===== config.mk =====
export PLATFORM = ihp-sg13g2
export DESIGN_NAME = mips_bus_arbiter
export DESIGN_NICKNAME = d
export VERILOG_FILES = /design/src/rtl/mips_bus_pkg.sv /design/src/rtl/mips_bus_arbiter_rr_picker.sv /design/src/rtl/mips_bus_arbiter.sv
export SDC_FILE = /design/constraint.sdc
export NUM_CORES = 1
export LEC_CHECK = 0
export BUFFER_PORTS_ARGS = -buffer_cell sg13g2_buf_2
export CORE_MARGIN = 20
export CORE_UTILIZATION = 35
export CTS_CLUSTER_DIAMETER = 30
export DETAILED_ROUTE_END_ITERATION = 10
export PLACE_DENSITY = 0.65
export SYNTH_ARGS = -nofsm -noshare
export SYNTH_HDL_FRONTEND = slang
export SYNTH_SLANG_ARGS = --single-unit

===== constraint.sdc =====
create_clock -name clk -period 0.95 [get_ports clk]
set_clock_uncertainty 0.05 [all_clocks]
set_input_delay 0.19 -clock clk [delete_from_list [all_inputs] [get_ports clk]]
set_output_delay 0.19 -clock clk [all_outputs]
set_load 0.005 [all_outputs]

===== src/rtl/mips_bus_pkg.sv =====
// Shared types and constants for the MIPS Avalon-MM bus arbiter.
// The macro ARB_TIMEOUT_EN (see mips_bus_arbiter.sv) uses TIMEOUT_RDATA.
package mips_bus_pkg;
    typedef enum logic [1:0] {IDLE, BUS, RESP} arb_state_t;
    typedef enum logic {OWN_I, OWN_D} owner_t;

    localparam logic [3:0]  BE_WORD       = 4'hF;
    localparam logic [31:0] TIMEOUT_RDATA = 32'hDEAD_BEEF;
endpackage


===== src/rtl/mips_bus_arbiter_rr_picker.sv =====
// Combinational two-way round-robin picker: on contention the requester
// that was not served last wins.
module arb_rr_picker
    import mips_bus_pkg::*;
(
    input  logic   req_i,
    input  logic   req_d,
    input  owner_t last,
    output logic   grant_valid,
    output owner_t grant_owner
);

    always_comb begin
        grant_valid = req_i | req_d;
        grant_owner = OWN_I;
        if (req_i && req_d)
            grant_owner = (last == OWN_I) ? OWN_D : OWN_I;
        else if (req_d)
            grant_owner = OWN_D;
    end

endmodule


===== src/rtl/mips_bus_arbiter.sv =====
// Arbitrates instruction fetch and data load/store onto one Avalon-MM master.
// Optional `define ARB_TIMEOUT_EN adds a stall timeout with i_err/d_err pulses.
module mips_bus_arbiter
    import mips_bus_pkg::*;
#(
    parameter int ADDR_W       = 32,
    parameter bit RESET_LAST_D = 1'b1
) (
    input  logic              clk,
    input  logic              reset,
    input  logic [ADDR_W-1:0] i_addr,
    input  logic              i_read,
    output logic [ADDR_W-1:0] i_readdata,
    output logic              i_done,
    input  logic [ADDR_W-1:0] d_addr,
    input  logic              d_read,
    input  logic              d_write,
    input  logic [ADDR_W-1:0] d_writedata,
    input  logic [3:0]        d_byteenable,
    output logic [ADDR_W-1:0] d_readdata,
    output logic              d_done,
`ifdef ARB_TIMEOUT_EN
    output logic              i_err,
    output logic              d_err,
`endif
    output logic [ADDR_W-1:0] address,
    output logic              read,
    output logic              write,
    input  logic              waitrequest,
    output logic [ADDR_W-1:0] writedata,
    output logic [3:0]        byteenable,
    input  logic [ADDR_W-1:0] readdata
);

    localparam owner_t LAST_RST = RESET_LAST_D ? OWN_D : OWN_I;

    arb_state_t        state, state_nx;
    owner_t            last, last_nx;
    owner_t            owner, owner_nx;
    logic [ADDR_W-1:0] address_nx, writedata_nx, i_readdata_nx, d_readdata_nx;
    logic [3:0]        byteenable_nx;
    logic              read_nx, write_nx, i_done_nx, d_done_nx;
    logic              grant_valid;
    owner_t            grant_owner;

`ifdef ARB_TIMEOUT_EN
    localparam int         TIMEOUT_CYCLES = 1024;
    // Fires on the stalled edge that would bring the count to TIMEOUT_CYCLES-1.
    localparam logic [9:0] TO_LAST        = 10'(TIMEOUT_CYCLES - 2);

    logic [9:0] to_cnt, to_cnt_nx;
    logic       i_err_nx, d_err_nx;
`endif

    arb_rr_picker u_picker (
        .req_i       (i_read),
        .req_d       (d_read | d_write),
        .last        (last),
        .grant_valid (grant_valid),
        .grant_owner (grant_owner)
    );

    always_comb begin
        state_nx      = state;
        last_nx       = last;
        owner_nx      = owner;
        address_nx    = address;
        writedata_nx  = writedata;
        byteenable_nx = byteenable;
        read_nx       = 1'b0;
        write_nx      = 1'b0;
        i_readdata_nx = i_readdata;
        d_readdata_nx = d_readdata;
        i_done_nx     = 1'b0;
        d_done_nx     = 1'b0;
`ifdef ARB_TIMEOUT_EN
        to_cnt_nx     = to_cnt;
        i_err_nx      = 1'b0;
        d_err_nx      = 1'b0;
`endif
        case (state)
            IDLE: begin
                if (grant_valid) begin
                    state_nx = BUS;
                    owner_nx = grant_owner;
                    last_nx  = grant_owner;
`ifdef ARB_TIMEOUT_EN
                    to_cnt_nx = '0;
`endif
                    if (grant_owner == OWN_I) begin
                        address_nx    = i_addr;
                        byteenable_nx = BE_WORD;
                        read_nx       = 1'b1;
                    end else begin
                        // A simultaneous read and write is serviced as a write.
                        address_nx    = d_addr;
                        writedata_nx  = d_writedata;
                        byteenable_nx = d_byteenable;
                        write_nx      = d_write;
                        read_nx       = ~d_write;
                    end
                end
            end
            BUS: begin
                read_nx  = read;
                write_nx = write;
                if (!waitrequest) begin
                    read_nx  = 1'b0;
                    write_nx = 1'b0;
                    state_nx = RESP;
                    if (owner == OWN_I) begin
                        i_readdata_nx = readdata;
                        i_done_nx     = 1'b1;
                    end else begin
                        if (!write)
                            d_readdata_nx = readdata;
                        d_done_nx = 1'b1;
                    end
                end
`ifdef ARB_TIMEOUT_EN
                else if (to_cnt == TO_LAST) begin
                    read_nx  = 1'b0;
                    write_nx = 1'b0;
                    state_nx = RESP;
                    if (owner == OWN_I) begin
                        i_readdata_nx = ADDR_W'(TIMEOUT_RDATA);
                        i_done_nx     = 1'b1;
                        i_err_nx      = 1'b1;
                    end else begin
                        d_readdata_nx = ADDR_W'(TIMEOUT_RDATA);
                        d_done_nx     = 1'b1;
                        d_err_nx      = 1'b1;
                    end
                end else begin
                    to_cnt_nx = to_cnt + 10'd1;
                end
`endif
            end
            RESP:    state_nx = IDLE;
            default: state_nx = IDLE;
        endcase
    end

    always_ff @(posedge clk or negedge reset) begin
        if (!reset) begin
            state      <= IDLE;
            last       <= LAST_RST;
            owner      <= OWN_I;
            address    <= '0;
            writedata  <= '0;
            byteenable <= '0;
            read       <= 1'b0;
            write      <= 1'b0;
            i_readdata <= '0;
            d_readdata <= '0;
            i_done     <= 1'b0;
            d_done     <= 1'b0;
`ifdef ARB_TIMEOUT_EN
            to_cnt     <= '0;
            i_err      <= 1'b0;
            d_err      <= 1'b0;
`endif
        end else begin
            state      <= state_nx;
            last       <= last_nx;
            owner      <= owner_nx;
            address    <= address_nx;
            writedata  <= writedata_nx;
            byteenable <= byteenable_nx;
            read       <= read_nx;
            write      <= write_nx;
            i_readdata <= i_readdata_nx;
            d_readdata <= d_readdata_nx;
            i_done     <= i_done_nx;
            d_done     <= d_done_nx;
`ifdef ARB_TIMEOUT_EN
            to_cnt     <= to_cnt_nx;
            i_err      <= i_err_nx;
            d_err      <= d_err_nx;
`endif
        end
    end

`ifndef SYNTHESIS
    always_ff @(posedge clk) begin
        if (reset) assert (!(d_read && d_write));
    end
`endif

endmodule


# [After elaboration in Yosys (flattened, before gate mapping)]
# Cells that the tools add are included.
[word_totals] output_inout_bits=136 elab_cells=49 reg_bits=140
[op_classes] muxes=21 n_bitwise=6 eq_ne=3 n_reduce_logical=7
[ops] op="32-bit two-way mux" count=1
[ops] op="1-bit two-way mux" count=14
[ops] op="3-bit AND reduction" count=2
[ops] op="2-bit two-way mux" count=2
[ops] op="4-bit two-way mux" count=1
[ops] op="2-bit inequality test, second input constant" count=2
[ops] op="1-bit NOT" count=4
[ops] op="1-bit one-hot mux with 2 select lines" count=2
[ops] op="2-bit one-hot mux with 2 select lines" count=1
[ops] op="2-bit AND reduction" count=2
[ops] op="4-bit AND reduction" count=1
[ops] op="2-bit by 1-bit equality test with 1-bit output, second input constant" count=1
[ops] op="2-bit logical NOT" count=1
[ops] op="1-bit bitwise OR" count=2
[ops] op="1-bit logical AND" count=1

# [Longest topological paths before layout]
# Gate-level depths: netlist of the first run.
[depth] ltp_word=6 depth_mapped=8 depth_no_buf=4

# [By module]
# A second synthesis of the first run with hierarchy kept.
[hier_totals] hier_cells=358 area_unflattened_um2=10363.7
[modules_own_cells] module="mips_bus_arbiter" seq_area_each_um2=6858.4 area_each_um2=10340.1 cells_per_inst=355 n_inst=1
[modules_own_cells] module="arb_rr_picker" seq_area_each_um2=0.0 area_each_um2=23.6 cells_per_inst=3 n_inst=1

# [Worst setup path before layout of the first run]
# Ideal clock, no wire load.
[synth_path] path_kind="register to register" from="register last" to="register writedata[17]" path_stages_with_launch=9 path_slack_ns=-0.117 n_path_buf=4 arrival_ns=0.896 synth_period_minus_slack_ns=1.067 setup_time_ns=0.122 cell_sequence="dfrbpq_1 nand2b_1 nor2b_2 buf_8 and2_1 buf_8 buf_16 buf_16 mux2_1"
[synth_via] elab_chain_len=3
[synth_rtl] element="from (decl)" line_no="mips_bus_arbiter.sv:38" text="owner_t last, last_nx;"
[synth_rtl] element="from (signal assigned)" line_no="mips_bus_arbiter.sv:165" text="last <= last_nx;"
[synth_rtl] element="1-bit two-way mux" line_no="mips_bus_arbiter_rr_picker.sv:17" text="grant_owner = (last == OWN_I) ? OWN_D : OWN_I;"
[synth_rtl] element="1-bit two-way mux" line_no="mips_bus_arbiter_rr_picker.sv:16" text="if (req_i && req_d)"
[synth_rtl] element="3-bit AND reduction (no line)"
[synth_rtl] element="to (signal assigned)" line_no="mips_bus_arbiter.sv:168" text="writedata <= writedata_nx;"
[synth_rtl] element="to (decl)" line_no="mips_bus_arbiter.sv:30" text="output logic [ADDR_W-1:0] writedata,"
# No other way between the ends.
# A chain may end at the register's enable or synchronous reset.

# [Worst setup path after layout of the first run]
[layout_path] from="register state[0]" to="register i_readdata[19]"
[layout_via] elab_chain_len=2
[layout_rtl] element="from (decl)" line_no="mips_bus_arbiter.sv:37" text="arb_state_t state, state_nx;"
[layout_rtl] element="from (signal assigned)" line_no="mips_bus_arbiter.sv:164" text="state <= state_nx;"
[layout_rtl] element="2-bit by 1-bit equality test with 1-bit output" line_no="mips_bus_arbiter.sv:81" text="case (state)"
[layout_rtl] element="3-bit AND reduction (no line)"
[layout_rtl] element="to (signal assigned)" line_no="mips_bus_arbiter.sv:172" text="i_readdata <= i_readdata_nx;"
[layout_rtl] element="to (decl)" line_no="mips_bus_arbiter.sv:13" text="output logic [ADDR_W-1:0] i_readdata,"
# No other way between the ends.

==> impl_metrics.yaml, run 1 <==
run_status:
  status: "complete, but fails checks"
  violations: "fanout limit, setup timing"
floorplan:
  start_util_pct: 36.1
  fp.dieArea_um2: 46200
  die_w_um: 215
  dieHeight_um: 215
  core_um2: 29600
  tap_cells: 0
  ios: 274
  row_count: 45
timing:
  tightestPinTransition_ns: 0.204
  worst_slack_ns: -0.179
  finalSetupTns_ns: -17.66
  setup_viol: 134
  slew_headroom_pct: 91.9
  max_clock_freq_mhz: 886
  maxSlewViolCount: 0
  hold_ws_ns: 0.0525
  drv_fanout: 1
  finalCritPeriodShare_pct: 119
  period_needed_ns: 1.13
  finalHoldViolations: 0
  rsz0062_at_grt: "true"
cts:
  cts_buffer_depth: 3
  cts-buffers-inserted: 49
  worstSkewPairLatency_ns: 0.36
  cts_sinks: 140
  cts_tree: "built"
  clkTransAtPathRegs_ns: 0.02
  cts_root_buf: "buf_8"
  h-tree-depth: 5
worst_setup_path:
  start_kind: "flip-flop"
  path_class: "flip-flop to flip-flop"
  endpoint_kind: "flip-flop"
  cp_common_cell: "nor2b_2"
  critical-path-max-stage-delay_ns: 0.18
  crit_required_ns: 1.14
  path_cells: "nor2b_2, nor2b_2, nor2b_2, buf_8, buf_16, mux2_1"
  worst_path_max_delay_cell: "dfrbpq_2"
  crit_path_max_fanout: 8
  arrival_ns: 1.32
grt:
  grt_pass1_vias: 5010
  grt_use_total_pct: 8.02
  grt_max_degree: 17
  grt_antenna_before_repair: 0
  overflow: 0
  grt_pass1_wl_um: 40800
min_path:
  min-delay-path-class: "input port to flip-flop"
synthesis:
  yosysWarnings: 1
  ys.flop_type: "dfrbpq_1"
  yosysMostFrequentCell: "mux2_1"
  seq_area_frac_synth_pct: 64.1
  synth.distinct_cells: 21
  synth_area_leaders: "dfrbpq_1, mux2_1, buf_16, buf_8, nor2_1"
  ys_seq_elements: 140
  yosys.area.top_type: "dfrbpq_1"
  avgSynthCellArea_um2: 29.8
  synth_top_area_share_pct: 64.1
  syn-num-nets: 497
  syn-cell-area_um2: 10700
  yosys-top-cells-count: "mux2_1, dfrbpq_1, buf_16"
  syn_inst: 359
route:
  metal3RoutedLength_um: 12000
  drc: 0
  finalWirelength_um: 28300
  antenna_left: 0
  drt_first_pass_iters: 4
  vias: 4439
  wl_per_cell_um: 33.6
  drt_iter0_drc: 202
  wl_metal4_um: 101
  viasPerCell: 5.27
  highest_layer: "Metal4"
  wirelength_metal2_um: 16100
final_layout:
  register_area_um2: 6890
  fillCellCount: 1410
  antenna_cells: 0
  finalNonFillerCells: 843
  multiInputGateArea_um2: 3240
  fin_util_pct: 58.6
  drive_above_1_share_pct: 50.1
  area_delta_synth_final_pct: 62.3
  final_nets: 970
job:
  drv_cap: 0
power_and_ir_drop:
  power.density_nw_per_um2: 1660
  p_int_w: 0.0228
  pwr-share-comb_pct: 29.6
  vdd_drop_max_mv: 16.2
  power.switching_w: 0.00596
  switching_share_pct: 20.7
  total_power_w: 0.0288
  power_frac_clock_pct: 24.8
  pwr-share-seq_pct: 45.5
  leakagePower_nw: 973
place:
  post-place-cells: 686
  gp_congestion: 0.597
  hpwl_um: 20800
  io_buffers: 273
==> logic make-up after synthesis <==
group / count (synthesis) / synth area share, %
simple gates: 26 / 2.19
compound gates: 6 / 0.543
mux: 160 / 27.2
flops: 140 / 64.1
buf+inv: 27 / 5.99
==> stage by stage <==
stage / instance area, µm² / worst slack, ns
2_1_floorplan: 10700 / -0.117
3_3_place_gp: 13900 / -0.191
3_5_place_dp: 13900 / -0.230
4_1_cts: 17100 / -0.145
5_1_grt: 17400 / -0.222
6_report: 17400 / -0.179
==> worst paths after layout <==
| path | start | slack, ns | to | cells past startpoint |
|---|---|---|---|---|
| setup / recovery | state[0]$_DFFE_PN0P_ | -0.18 | i_readdata[19]$_DFFE_PN0P_ | 6 |
| hold reg to reg | state[1]$_DFFE_PN0P_ | 0.23 | write$_DFFE_PN0P_ | 1 |
| max in group asynchronous | reset | 0.50 | i_readdata[14]$_DFFE_PN0P_ | 3 |
| min in group asynchronous | reset | 0.08 | address[15]$_DFFE_PN0P_ | 2 |
| setup reg to reg | state[0]$_DFFE_PN0P_ | -0.18 | i_readdata[19]$_DFFE_PN0P_ | 6 |
| hold / removal | d_addr[24] | 0.05 | address[24]$_DFFE_PN0P_ | 3 |
==> critical path, delay by kind of cell (launching register included) <==
| family | cells | cell delay, ns |
|---|---|---|
| mux | 1 | 0.16 |
| buf+inv | 2 | 0.22 |
| simple gates | 3 | 0.40 |
| flops | 1 | 0.18 |
==> per-layer routing <==
| metal | vias to the layer above | global-route usage [%] |
|---|---|---|
| Metal3 | 26 | 12.2 |
| Metal1 | 2351 | - |
| Metal5 | - | 0 |
| Metal2 | 2062 | 20.9 |
| Metal4 | 0 | 0 |
==> area by class of cell <==
cell class                 instances  share of cell area [%]
timing repair buffer             444                    32.4
multi-input combinational        192                    18.6
clock buffer                      50                    8.70
inverter                           5                   0.157
sequential                       140                    39.7
clock inverter                    12                   0.376
==> power by group through the flow <==
stage / Combinational (W) / Sequential, W / Clock [W]
2_1_floorplan: 0.00373 / 0.0129 / 0
4_1_cts: 0.00812 / 0.0130 / 0.00722
6_report: 0.00853 / 0.0131 / 0.00714
5_1_grt: 0.00913 / 0.0133 / 0.00755
3_5_place_dp: 0.00732 / 0.0130 / 0
3_3_place_gp: 0.00725 / 0.0130 / 0
==> state kept, by name (all words and copies together) (netlist names), 2 cells and up <==
signal	cells
writedata	32
d_readdata	32
byteenable	4
state	2
i_readdata	32
address	32
==> cells in the final DEF (no fill, tap or decap) <==
cell type / Yosys / layout
nor2_2: 0 / 2
nand2b_1: 3 / 3
nor3_1: 1 / 1
nand2_1: 3 / 2
nand3_1: 2 / 2
inv_1: 5 / 17
nand2_2: 0 / 1
dfrbpq_2: 0 / 20
buf_2: 4 / 281
dlygate4sd3_1: 0 / 68
buf_16: 9 / 33
nor2b_1: 2 / 1
and2_2: 0 / 1
dfrbpq_1: 140 / 120
and3_1: 1 / 1
nor2b_2: 4 / 5
buf_1: 1 / 39
o21ai_1: 1 / 1
nor2_1: 8 / 6
mux2_1: 158 / 158
a21oi_2: 0 / 4
and2_1: 2 / 1
mux2_2: 2 / 2
buf_4: 3 / 2
buf_8: 5 / 71
a21o_1: 1 / 1
==> repair_timing <==
item | 4_1_cts | 5_1_grt
resized for setup | 29 | 49
setup buffers | 27 | 10
pin swaps | 5 | 3
hold buffers | 68 | 0
endpoints found under the hold margin | 100 | 0
endpoints found under the setup margin | 136 | 158
Note: power is estimated with default switching activity, not from simulation.
==> run 2, diff against run 1 <==
==> constraint.sdc (replaced) <==
create_clock -name clk -period 1 [get_ports clk]
set_clock_uncertainty 0.05 [all_clocks]
set_input_delay 0.2 -clock clk [delete_from_list [all_inputs] [get_ports clk]]
set_output_delay 0.2 -clock clk [all_outputs]
set_load 0.005 [all_outputs]
==> run 2 against run 1 <==
The flow still finishes with violations (fanout limit, setup timing). Hold slack improved by 0.0099 ns. Wire length is 4.6% lower. Register-to-register slack about the same. Sequential share of layout area up 1.0 points. Clock power down 4.8%. Total power down 7.5%. First-iteration DRC count is 52% lower. Flip-flop and latch count did not move. Global-route usage is 0.29 points lower. Largest power group unchanged.
==> impl_metrics.yaml, run 2 (synthesized netlist as in run 1, its figures left out) <==
worst_setup_path:
  endpoint_kind: "flip-flop"
  crit_path_max_fanout: 3
  start_kind: "flip-flop"
  arrival_ns: 1.38
  crit_required_ns: 1.19
  path_class: "flip-flop to flip-flop"
power_and_ir_drop:
  vdd_drop_max_mv: 19.7
  leakagePower_nw: 992
  total_power_w: 0.0266
  power.density_nw_per_um2: 1580
route:
  viasPerCell: 5.22
  drt_iter0_drc: 97
  drt_first_pass_iters: 4
  wl_per_cell_um: 32.0
  drc: 0
  vias: 4402
  finalWirelength_um: 27000
  antenna_left: 0
final_layout:
  fin_util_pct: 56.9
  antenna_cells: 0
  layout_common_cells: "buf_2, mux2_1, dfrbpq_1"
  drive_above_1_share_pct: 46.6
  final_common_cell: "buf_2"
  fillCellCount: 1433
  area_delta_synth_final_pct: 57.5
  final_nets: 970
floorplan:
  row_count: 45
  start_util_pct: 36.1
  die_w_um: 215
  fp.dieArea_um2: 46200
  core_um2: 29600
  ios: 274
  tap_cells: 0
  dieHeight_um: 215
timing:
  period_needed_ns: 1.19
  rsz0062_at_grt: "true"
  maxSlewViolCount: 0
  drv_fanout: 1
  max_clock_freq_mhz: 843
  finalCritPeriodShare_pct: 119
  tightestPinTransition_ns: 0.190
  finalHoldViolations: 0
  worst_slack_ns: -0.186
  slew_headroom_pct: 92.4
  setup_viol: 134
min_path:
  min-delay-path-class: "input port to flip-flop"
cts:
  clkTransAtPathRegs_ns: 0.02
  cts_tree: "built"
  cts_buffer_depth: 3
  h-tree-depth: 5
  cts_sinks: 140
  cts_root_buf: "buf_8"
  worstSkewPairLatency_ns: 0.36
  cts-buffers-inserted: 49
place:
  gp_congestion: 0.577
  io_buffers: 273
  hpwl_um: 20300
grt:
  overflow: 0
  grt_max_degree: 17
  grt_pass1_wl_um: 39600
  grt_use_total_pct: 7.73
  grt_antenna_before_repair: 0
  grt_pass1_vias: 5084
run_status:
  violations: "fanout limit, setup timing"
  status: "complete, but fails checks"
job:
  drv_cap: 0
[run 2: final timing paths]
check                                              to  cells after the start  slack (ns)                 startpoint
hold reg to reg             byteenable[2]$_DFFE_PN0P_                      2        0.25  byteenable[2]$_DFFE_PN0P_
hold / removal                 address[1]$_DFFE_PN0P_                      3        0.06                  d_addr[1]
min in group asynchronous   writedata[23]$_DFFE_PN0P_                      2        0.16                      reset
setup reg to reg           i_readdata[27]$_DFFE_PN0P_                      7       -0.19       state[0]$_DFFE_PN0P_
max in group asynchronous  d_readdata[10]$_DFFE_PN0P_                      3        0.51                      reset
setup / recovery           i_readdata[27]$_DFFE_PN0P_                      7       -0.19       state[0]$_DFFE_PN0P_
[run 2: final cells by class]
type,instances,area [µm²],share of cell area (%)
Inverter,5,27.2,0.161
Clock inverter,12,65.3,0.388
Sequential cell,140,6860,40.7
Multi-Input combinational cell,192,3210,19.0
Clock buffer,50,1510,8.97
Timing Repair Buffer,444,5180,30.7
[run 2: per-stage QoR]
stage               instances  setup TNS, ns  setup WS, ns  instance area, µm²  hold slack, ns
global placement          690         -13.94        -0.168               13600           0.242
global route              843         -20.35        -0.246               16900          0.0342
detailed placement        690         -16.04        -0.201               13600           0.253
finish                    843         -13.11        -0.186               16900          0.0624
CTS                       842         -10.26        -0.124               16800          0.0337
floorplan                 359          -3.01       -0.0677               10700           0.201
[run 2: metal layers]
metal   vias to the layer above  wire [µm]  GRT usage [%]
Metal1                     2336          -              -
Metal2                     2050      15300           20.1
Metal3                       16      11600           11.8
Metal4                        0         41              0
Metal5                        -          0              0
[run 2: critical path, cell delays in order (launching register included)]
cell and delay (ns):
dfrbpq_2 0.18, nor2b_2 0.10, nor2b_2 0.13, buf_2 0.09, nor2b_2 0.14, buf_4 0.14
buf_2 0.09, mux2_1 0.16
[run 2: repair_timing]
item | 4_1_cts | 5_1_grt
gates resized for setup | 32 | 10
pin swaps | 1 | 1
setup buffers | 21 | 7
endpoints found under the hold margin | 101 | 0
setup endpoints to repair | 132 | 138
hold buffers | 69 | 0
[run 2: power breakdown]
| part | total [W] | internal, W | switching (W) |
|---|---|---|---|
| clock | 0.00680 | 0.00478 | 0.00202 |
| combinational | 0.00748 | 0.00496 | 0.00251 |
| sequential | 0.0123 | 0.0114 | 0.000926 |
| total | 0.0266 | 0.0212 | 0.00546 |
